===== config.mk =====
export PLATFORM = asap7
export DESIGN_NAME = adc_sample_fifo
export DESIGN_NICKNAME = d
export VERILOG_FILES = /design/src/rtl/adc_sample_fifo.sv
export SDC_FILE = /design/constraint.sdc
export NUM_CORES = 1
export LEC_CHECK = 0
export ABC_AREA = 1
export CORE_MARGIN = 1.2
export CORE_UTILIZATION = 23
export CORNER = BC
export DETAILED_ROUTE_END_ITERATION = 8
export DONT_BUFFER_PORTS = 1
export GPL_TIMING_DRIVEN = 1
export PLACE_DENSITY_LB_ADDON = 0.05
export SYNTH_ARGS = -nofsm -noshare
export SYNTH_HDL_FRONTEND = slang
export SYNTH_SLANG_ARGS = --single-unit

===== constraint.sdc =====
# times in ps, capacitances in fF
create_clock -name sclk -period 320 [get_ports sclk]
set_clock_uncertainty 10 [all_clocks]
set_input_delay 32 -clock sclk [delete_from_list [all_inputs] [get_ports sclk]]
set_output_delay 32 -clock sclk [all_outputs]
set_load 5 [all_outputs]

===== src/rtl/adc_sample_fifo.sv =====
// adc_sample_fifo: converts offset-binary ADC samples to left-justified two's complement
// and buffers them in a first-word-fall-through FIFO with a sticky overflow flag.
module adc_sample_fifo #(
    parameter int DATA_W = 12,
    parameter int OUT_W  = 16,
    parameter int DEPTH  = 8,
    parameter int ADDR_W = 3
) (
    input  logic              sclk,
    input  logic              rst,
    input  logic              rx_done_tick,
    input  logic [DATA_W-1:0] din,
    input  logic              flush,
    input  logic              m_ready,
    output logic              m_valid,
    output logic [OUT_W-1:0]  m_data,
    output logic [ADDR_W:0]   level,
    output logic              overflow
);
    localparam logic [ADDR_W:0] FULL = (ADDR_W+1)'(DEPTH);
    logic [OUT_W-1:0]  mem [DEPTH];
    logic [ADDR_W-1:0] wr_ptr, rd_ptr;
    logic [OUT_W-1:0]  conv, last_q;
    logic              push, pop;
    assign conv    = OUT_W'({~din[DATA_W-1], din[DATA_W-2:0]}) << (OUT_W - DATA_W);
    assign m_valid = level != '0;
    assign pop     = m_valid & m_ready & ~flush;
    assign push    = rx_done_tick & ~flush & (level != FULL | pop);
    // last_q keeps the most recently delivered word visible once the FIFO runs empty
    assign m_data  = m_valid ? mem[rd_ptr] : last_q;
    always_ff @(posedge sclk or posedge rst)
        if (rst) begin
            wr_ptr   <= '0;
            rd_ptr   <= '0;
            level    <= '0;
            overflow <= 1'b0;
            last_q   <= '0;
        end else if (flush) begin
            wr_ptr   <= '0;
            rd_ptr   <= '0;
            level    <= '0;
            overflow <= 1'b0;
        end else begin
            if (push) wr_ptr <= wr_ptr + ADDR_W'(1);
            if (pop) begin
                rd_ptr <= rd_ptr + ADDR_W'(1);
                last_q <= mem[rd_ptr];
            end
            level <= (push & ~pop) ? level + (ADDR_W+1)'(1) :
                     (pop & ~push) ? level - (ADDR_W+1)'(1) : level;
            if (rx_done_tick & ~push) overflow <= 1'b1;
        end
    always_ff @(posedge sclk)
        if (push) mem[wr_ptr] <= conv;
endmodule


==> metrics.txt, run 1 <==
FF-to-FF Start level[0]; worst hold path type input port to register; clock network fraction of total power between 20 and 30%; # clock sinks 119; overall routing resource usage 5.90%; # nets final slightly below 800; M2 WL 1.15 mm; 1st-pass router iterations 4; CP Capture Type primary output; Worst-Margin Slew ~120 ps; die area ~480 µm²; Die Height 21.9 µm; hpwl dp roughly 1.5 mm; VDD IR max roughly 0.0043 V; worst endpoint required time between 200 and 300 ps; # fillers 1745; via count a little under 6000; vias in the first global route 5385; Worst slew margin approximately three fifths; compound-cell area share of the yosys netlist a little under a third; Syn Area/Cell about 0.13 µm²; f_max around 3200 MHz; Reg power frac 34.6%; I/O Buffers 0; M4 wire len about 110 µm; GRT overflow 0; XOR/XNOR Fraction of Synth Area 0.552%; DP Area around 90 µm²; Synth area leader DFFHQNx1; starting density of the core 23.5%; worst-case reg-to-reg path depth 8; drt drc 0; leakage between 0.06 and 0.07 µW; CTS tree done; switching share of power 36.8%; Internal Power between 1500 and 2000 µW; fraction of layout cells with a size suffix above 1 26.1%; Setup-failing EPs final 0; final hold violation count 0; DRT antenna net count 0; RSZ-0062 raised after global routing yes; top cell type's share of synthesized area 32.1%; CP Class register to primary output; Reg clk slew, reported paths between 10 and 15 ps; NetSw just over 900 µW; Rows 71; Ys Warns 1; hold_ws between 4 and 5 ps; count of different cell masters after synthesis 35; largest net degree at the start of global routing between 40 and 50; pwr dens between 20000 and 25000 mW/mm²; simple-gate area share of the yosys netlist 17.6%; Cells after Synth approximately 680; Post-Place Cells 820; final period utilization about 97%; GPL Wtd Cong about 0.53; Vias per Instance around 6.4; count leader, synth AO21x1; Layout area overhead 16.0%; Final Instance Area between 100 and 150 µm²; combinational group share of total power 37.6%; Detail Route M3 WL 938 µm; synthesized area 87.2 µm²; ys flop type DFFHQNx1; core box area 372 µm²; Die X-Extent between 20 and 25 µm; CP Launch Point rd_ptr[0]; adder-cell share of the synthesized area less than 1%; Critical Path Fanout Max 45; top cells by count, synth 112 x AO21x1, 96 x DFFHQNx1, 86 x NAND2x1; clock root cell BUFx4; Hold Path End mem[0][2]; clk buf depth 2; largest family of logic cells by synthesized area compound AO/OA/AOI/OAI gates; Final min period slightly above 300 ps; r2r setup slk 44 ps; hold path depth 4; Setup Fix Bufs, Post-CTS 0; Reg2Reg Capture Point level[2]; Boundary Pins 39; H-tree levels 4; status completed; max-cap viol count 0; synthesis-stage register bit count 119; Avg WL per Cell about 2.4 µm; antenna fix cells 0; first-pass GRT wire length ~3.4 mm; register area share after synthesis 42.1%; Setup TNS Final 0 ps; crit start category register; non-filler cells, final 920; Pins Over Slew Limit 0; Routed WL 2.25 mm; initial DRC count 90; top cells by area, synth DFFHQNx1 32%, AO21x1 11%, DFFASRHQNx1 10%; TritonCTS buffer count 17; min-delay src din[2]; Worst EP arrival roughly 270 ps; Worst-Skew Late Latency between 60 and 70 ps; Total Power 2510 µW; async set or reset register ratio after synthesis approximately a fifth
[repair_timing]
action	CTS	global route
setup endpoints to repair	3	12
resized for setup	2	2
cloned	0	0
hold buffers	67	1
endpoints found under the hold margin	131	1
[metal layers]
| metal | global-route usage, % | share of wire, % |
|---|---|---|
| M7 | 0 | 0 |
| M6 | 0 | 0 |
| M5 | 1.54 | 2.0 |
| M4 | 1.91 | 4.9 |
| M3 | 9.99 | 42 |
| M2 | 15.7 | 51 |
[flip-flops by register name, indices dropped and copies added (netlist names)]
name / count
last_q: 12
level: 4
mem: 96
overflow: 1
rd_ptr: 3
wr_ptr: 3
[stage by stage]
stage               utilization [%]  worst slack [ps]
floorplan                         -              58.8
global placement               24.4              46.2
detailed placement             24.4              45.7
CTS                            27.2             0.555
global route                   27.2             -3.26
finish                         27.2              9.91
[power groups by stage]
stage | combinational, µW | sequential [µW] | clock [µW]
global placement | 913 | 885 | 0
detailed placement | 910 | 885 | 0
global route | 996 | 876 | 734
CTS | 953 | 869 | 713
finish | 942 | 867 | 697
floorplan | 811 | 867 | 0
[worst max-delay path: stages, from the launching register on]
cell	delay (ps)
DFFASRHQNx1	45
BUFx5	33
AO21x1	34
AOI21x1	15
OA21x2	22
OAI21x1	10
OAI21x1	16
[area by class of cell]
class	count	area, µm²	area share [%]
clock inverters	4	0.292	0.288
tie cells	27	1.18	1.17
well taps	142	4.14	4.09
inverters	79	3.59	3.54
clock buffers	28	5.22	5.16
flip-flops and latches	119	36.7	36.3
repair buffers	86	6.91	6.83
multi-input cells	435	43.2	42.7
[layout by cell type (no fill, tap or decap), types with 4 or more instances in the layout]
master / instances
TIELOx1: 4
AND3x1: 5
BUFx2: 70
AO21x2: 7
OAI21x1: 55
DFFASRHQNx1: 23
BUFx4f: 4
AOI21x1: 30
OA21x2: 51
AO21x1: 112
BUFx3: 11
BUFx6f: 6
NOR2x1: 57
NAND2x2: 11
AO22x1: 6
INVx3: 4
TIEHIx1: 23
BUFx10: 16
NAND2x1: 85
DFFHQNx1: 96
INVx1: 74
[kinds of logic after synthesis]
group,after synthesis
and+or+nand+nor,166
adders and majority gates,1
DFF,119
buffers and inverters,122
AOI/OAI and AO/OA,265
xor gates and xnor gates,3
other,2
[how the worst max path moves through the flow]
stage,depth (start not counted),to,slack [ps]
floorplan,8,level[2],59
global placement,8,level[2],46
detailed placement,8,level[2],46
CTS,6,m_data[15],0.6
global route,7,m_data[5],-3
finish,6,m_data[11],10
Note: power is estimated with default switching activity, not from simulation.
==> run 2: changes to the inputs <==
Settings changed: PLACE_DENSITY set to 0.5, PLACE_DENSITY_LB_ADDON 0.05 to unset.
==> metrics.txt, run 2 (synthesized netlist as in run 1, its figures left out) <==
end of the critical path m_data[5] (was m_data[11]); most common cell after layout, fill and taps aside AO21x1 (unchanged); worst endpoint required time 278 ps (about the same); r2r setup slk 42 ps (was 44 ps); FF-to-FF Start level[0] (unchanged); non-filler cells, final 912 (was 920); CTS tree done (unchanged); starting density of the core 23.5% (unchanged); Worst Slack Setup Final 8.74 ps (was 9.91 ps); RSZ-0062 raised after global routing no (was yes); largest net degree at the start of global routing 46 (unchanged); Critical Path Fanout Max 45 (unchanged); Largest Register mem (unchanged); # nets final 775 (was 783); Setup TNS Final 0 ps (unchanged); via count 5739 (was 5851); Reg clk slew, reported paths 12 ps (about the same); CP Capture Type primary output (unchanged); Post-Place Cells 813 (was 820); final period utilization 97.3% (was 96.9%); pre-CTS setup slack 45.4 ps (was 45.7 ps); f_max 3210 MHz (was 3220 MHz); antenna fix cells 0 (unchanged); initial DRC count 85 (was 90); fraction of layout cells with a size suffix above 1 25.3% (was 26.1%); Die X-Extent 21.9 µm (unchanged); worst-case reg-to-reg path depth 8 (unchanged); Avg WL per Cell 1.96 µm (was 2.44 µm); Reg2Reg Capture Point level[2] (unchanged); DP Area 89.9 µm² (was 90.7 µm²); Rows 71 (unchanged); first-pass GRT wire length 2.78 mm (was 3.36 mm); # fillers 1694 (was 1745); overall routing resource usage 4.62% (was 5.90%); Layout area overhead 16.1% (was 16.0%); leakage 0.0603 µW (was 0.0610 µW); clk buf depth 2 (unchanged); I/O Buffers 0 (unchanged); Setup Fix Bufs, Post-CTS 0 (unchanged); Core Util, Final 27.3% (was 27.2%); max-cap viol count 0 (unchanged); GRT overflow 0 (unchanged); TritonCTS buffer count 17 (unchanged); number of flip-flops in the largest register 96 (unchanged); GPL Wtd Cong 0.510 (was 0.532); biggest regs mem (96), last_q (12), level (4) (unchanged); worst hold path type input port to register (unchanged); VDD IR max 0.00554 V (was 0.00435 V); core box area 372 µm² (unchanged); Detail Route M3 WL 737 µm (was 938 µm); # clock sinks 119 (unchanged); Pins Over Slew Limit 0 (unchanged); Worst slew margin 63.8% (was 61.0%); Routed WL 1.79 mm (was 2.25 mm); Die Height 21.9 µm (unchanged); CP Launch Point rd_ptr[0] (unchanged); clock root cell BUFx4 (unchanged); commonest non-fill, non-tap cells in the layout 112 x AO21x1, 96 x DFFHQNx1, 85 x NAND2x1 (unchanged); M2 WL 915 µm (was 1.15 mm); crit start category register (unchanged); die area 478 µm² (unchanged); M4 wire len 103 µm (was 110 µm); drt drc 0 (unchanged); vias in the first global route 4964 (was 5385); Worst EP arrival 269 ps (was 268 ps); final hold violation count 0 (unchanged); Final min period 311 ps (was 310 ps); hpwl dp 1.25 mm (was 1.53 mm); Vias per Instance 6.29 (was 6.36); Final Instance Area 101 µm² (about the same); DRT antenna net count 0 (unchanged); Worst-Skew Late Latency 62 ps (was 63 ps); CP Class register to primary output (unchanged); pwr dens 25500 mW/mm² (was 24800 mW/mm²); Boundary Pins 39 (unchanged); H-tree levels 4 (unchanged); 1st-pass router iterations 3 (was 4); Setup-failing EPs final 0 (unchanged); status completed (unchanged); Worst-Margin Slew 116 ps (was 125 ps)
## run 2: cell count changes in the layout (fill, tap and decap cells not counted), sizes merged
cell,before,now
BUF,114,99
CKINVDC,0,1
INV,83,89
## run 2: power breakdown
part | switching [µW] | total, µW | internal [µW]
combinational | 562 | 933 | 371
clock | 292 | 780 | 488
sequential | 102 | 869 | 767
## run 2: per-stage QoR
stage	power [µW]	hold WS (ps)
global placement	1780	20.6
global route	2670	0.0711
detailed placement	1780	20.3
finish	2580	2.98
CTS	2600	0.167
floorplan	1680	27.6
## run 2: how the worst min path moves through the flow
stage | depth (start not counted) | startpoint | slack (ps) | end
detailed placement | 1 | din[11] | 20 | mem[5][11]
global route | 4 | din[1] | 0.07 | mem[0][1]
finish | 4 | din[1] | 3 | mem[0][1]
floorplan | 1 | din[0] | 28 | mem[4][0]
CTS | 4 | din[10] | 0.2 | mem[0][10]
global placement | 1 | din[11] | 21 | mem[5][11]
## run 2: repair_timing
| action | in CTS | in global routing |
|---|---|---|
| gates resized for setup | 1 | 1 |
| endpoints found under the hold margin | 130 | 4 |
| hold buffers | 63 | 4 |
| endpoints found under the setup margin | 3 | 7 |
| cloned | 0 | 0 |
| pin swaps | 0 | 0 |
## run 2: layout make-up
cell class / instances / area [µm²] / area share, %
Inverter: 79 / 3.59 / 3.54
Clock inverter: 11 / 1.37 / 1.35
Sequential cell: 119 / 36.7 / 36.2
Tie cell: 27 / 1.18 / 1.17
Tap cell: 142 / 4.14 / 4.09
Multi-Input combinational cell: 435 / 43.2 / 42.6
Clock buffer: 21 / 5.12 / 5.05
Timing Repair Buffer: 78 / 6.04 / 5.96
## run 2: per-layer routing
metal	global-route usage [%]	vias up	part of all wire, %
M7	0	-	0
M6	0	0	0
M5	1.28	0	2.0
M4	1.41	32	5.7
M3	7.46	175	41
M2	12.6	3198	51
M1	-	2334	-
## run 2: worst max-delay path, stage by stage, from the launching register on
cell	delay, ps
DFFASRHQNx1	45
BUFx4	41
AO21x1	32
AO21x1	20
AOI21x1	15
OAI21x1	10
OAI21x1	16
==> run 3: changes to the inputs <==
Clock period 320 ps to 323 ps, I/O delays scaled along.
==> metrics.txt, run 3 (synthesized netlist as in run 1, its figures left out) <==
# clock sinks 119 (unchanged); most common cell after layout, fill and taps aside AO21x1 (unchanged); final hold violation count 11 (was 0); Detail Route M3 WL 718 µm (was 737 µm); 1st-pass router iterations 3 (unchanged); via count 5776 (was 5739); antenna fix cells 0 (unchanged); final period utilization between 90% and 100%; Boundary Pins 39 (unchanged); leakage 0.0581 µW (was 0.0603 µW); Die Height 21.9 µm (unchanged); hold_ws -1.99 ps (was 2.98 ps); Total Power 2380 µW (was 2580 µW); worst hold path type input port to asynchronous set/reset pin (was input port to register); DRT antenna net count 0 (unchanged); RSZ-0062 raised after global routing no (unchanged); overall routing resource usage 4.57% (was 4.62%); VDD IR max 0.00472 V (was 0.00554 V); GPL Wtd Cong 0.516 (was 0.510); worst-path cell chain INVx1 > AO21x1 > AO21x1 > AOI21x1 > OAI21x1 > OAI21x1 (was BUFx4 > AO21x1 > AO21x1 > AOI21x1 > OAI21x1 > OAI21x1); Worst EP arrival 267 ps (was 269 ps); Final min period 309 ps; fraction of layout cells with a size suffix above 1 24.3% (was 25.3%); Worst-Skew Late Latency 63 ps (was 62 ps); status complete, but fails checks (was completed); Critical Path Fanout Max 25 (was 45); pwr dens 24100 mW/mm² (was 25500 mW/mm²); H-tree levels 4 (unchanged); I/O Buffers 0 (unchanged); biggest regs mem (96), last_q (12), level (4) (unchanged); clk buf depth 2 (unchanged); Worst slew margin 52.7% (was 63.8%); worst-case reg-to-reg path depth 8 (unchanged); CP max stage cell INVx1 (was DFFASRHQNx1); Largest Register mem (unchanged); CP max stage delay 57 ps (was 45 ps); Internal Power 1490 µW (was 1630 µW); Die X-Extent 21.9 µm (unchanged); top sig layer M5 (unchanged); Worst-Margin Slew 151 ps (was 116 ps); Routed WL 1.78 mm (was 1.79 mm); CP Capture Type primary output (unchanged); Vias per Instance 6.40 (was 6.29); Setup-failing EPs final 0 (unchanged); failing checks hold timing; CP Class register to primary output (unchanged); worst endpoint required time 281 ps (was 278 ps); first-pass GRT wire length 2.75 mm (was 2.78 mm); Reg clk slew, reported paths 10 ps (was 12 ps); drt drc 0 (unchanged); number of flip-flops in the largest register 96 (unchanged); largest net degree at the start of global routing 46 (unchanged); Layout area overhead 13.3% (was 16.1%); initial DRC count 68 (was 85); GRT overflow 0 (unchanged); TritonCTS buffer count 17 (unchanged); Post-Place Cells 811 (was 813); switching share of power 37.5% (was 37.0%); hpwl dp 1.24 mm (was 1.25 mm); non-filler cells, final 903 (was 912); clock root cell BUFx4 (unchanged); Pins Over Slew Limit 0 (unchanged); max-cap viol count 0 (unchanged); # nets final 766 (was 775); # fillers 1690 (was 1694); M2 WL 918 µm (was 915 µm); Reg power frac 36.1% (was 33.7%); crit start category register (unchanged); Setup TNS Final 0 ps (unchanged); Rows 71 (unchanged); M4 wire len 98 µm (was 103 µm); CTS tree done (unchanged); NetSw 891 µW (was 956 µW); f_max 3240 MHz; clock network fraction of total power 25.6% (was 30.2%); Setup Fix Bufs, Post-CTS 0 (unchanged); commonest non-fill, non-tap cells in the layout 112 x AO21x1, 96 x DFFHQNx1, 86 x NAND2x1 (was 112 x AO21x1, 96 x DFFHQNx1, 85 x NAND2x1); combinational group share of total power 38.2% (was 36.1%); core box area 372 µm² (unchanged); Avg WL per Cell 1.97 µm (was 1.96 µm); vias in the first global route 4795 (was 4964); starting density of the core 23.5% (unchanged); die area 478 µm² (unchanged)
[run 3: changes by cell type in the layout (fill, tap and decap cells not counted), sizes merged]
cell | before | now
BUF | 99 | 95
CKINVDC | 1 | 0
INV | 89 | 85
[run 3: worst max-delay path: cells and delay by family (launching register included)]
| kind | cells | cell delay, ps |
|---|---|---|
| flops | 1 | 43 |
| compound gates | 5 | 88 |
| buf+inv | 1 | 57 |
[run 3: worst paths after layout]
kind	to	slack [ps]	startpoint
setup / recovery	m_data[14]	14	rd_ptr[1]
max in group asynchronous	last_q[8]	277	rst
setup reg to reg	level[2]	44	level[0]
hold reg to reg	last_q[15]	30	last_q[15]
min in group sclk	mem[4][6]	2	din[6]
hold / removal	level[2]	-2	rst
[run 3: layer usage]
metal  track usage (%)  up-vias
M1                   -     2316
M2                12.9     3239
M3                7.09      184
M4                1.36       37
M5                1.35        0
M6                   0        0
M7                   0        -
[run 3: timing repair]
| item | in CTS | in global routing |
|---|---|---|
| gates cloned | 0 | 0 |
| gates resized for setup | 1 | 1 |
| endpoints found under the hold margin | 133 | 0 |
| hold buffers | 60 | 0 |
| setup endpoints to repair | 3 | 3 |
[run 3: power groups by stage]
stage          combinational (µW)  sequential (µW)  clock [µW]
6_report                      909              859         610
5_1_grt                       958              866         637
4_1_cts                       918              859         619
3_5_place_dp                  879              875           0
3_3_place_gp                  878              875           0
2_1_floorplan                 803              859           0
[run 3: final cells by class]
class	instances	area, µm²	area share, %
Clock buffer	26	4.39	4.44
Clock inverter	6	0.467	0.472
Inverter	79	3.59	3.63
Multi-Input combinational cell	435	43.1	43.6
Sequential cell	119	36.7	37.1
Tap cell	142	4.14	4.19
Tie cell	27	1.18	1.19
Timing Repair Buffer	69	5.25	5.31
[run 3: per-stage QoR]
stage	instance area (µm²)	worst slack, ps	utilization, %
floorplan	88.3	61.8	-
finish	98.8	14.2	26.6
global placement	89.6	49.1	24.1
CTS	98.8	6.00	26.6
global route	98.8	1.81	26.6
detailed placement	89.6	47.4	24.1
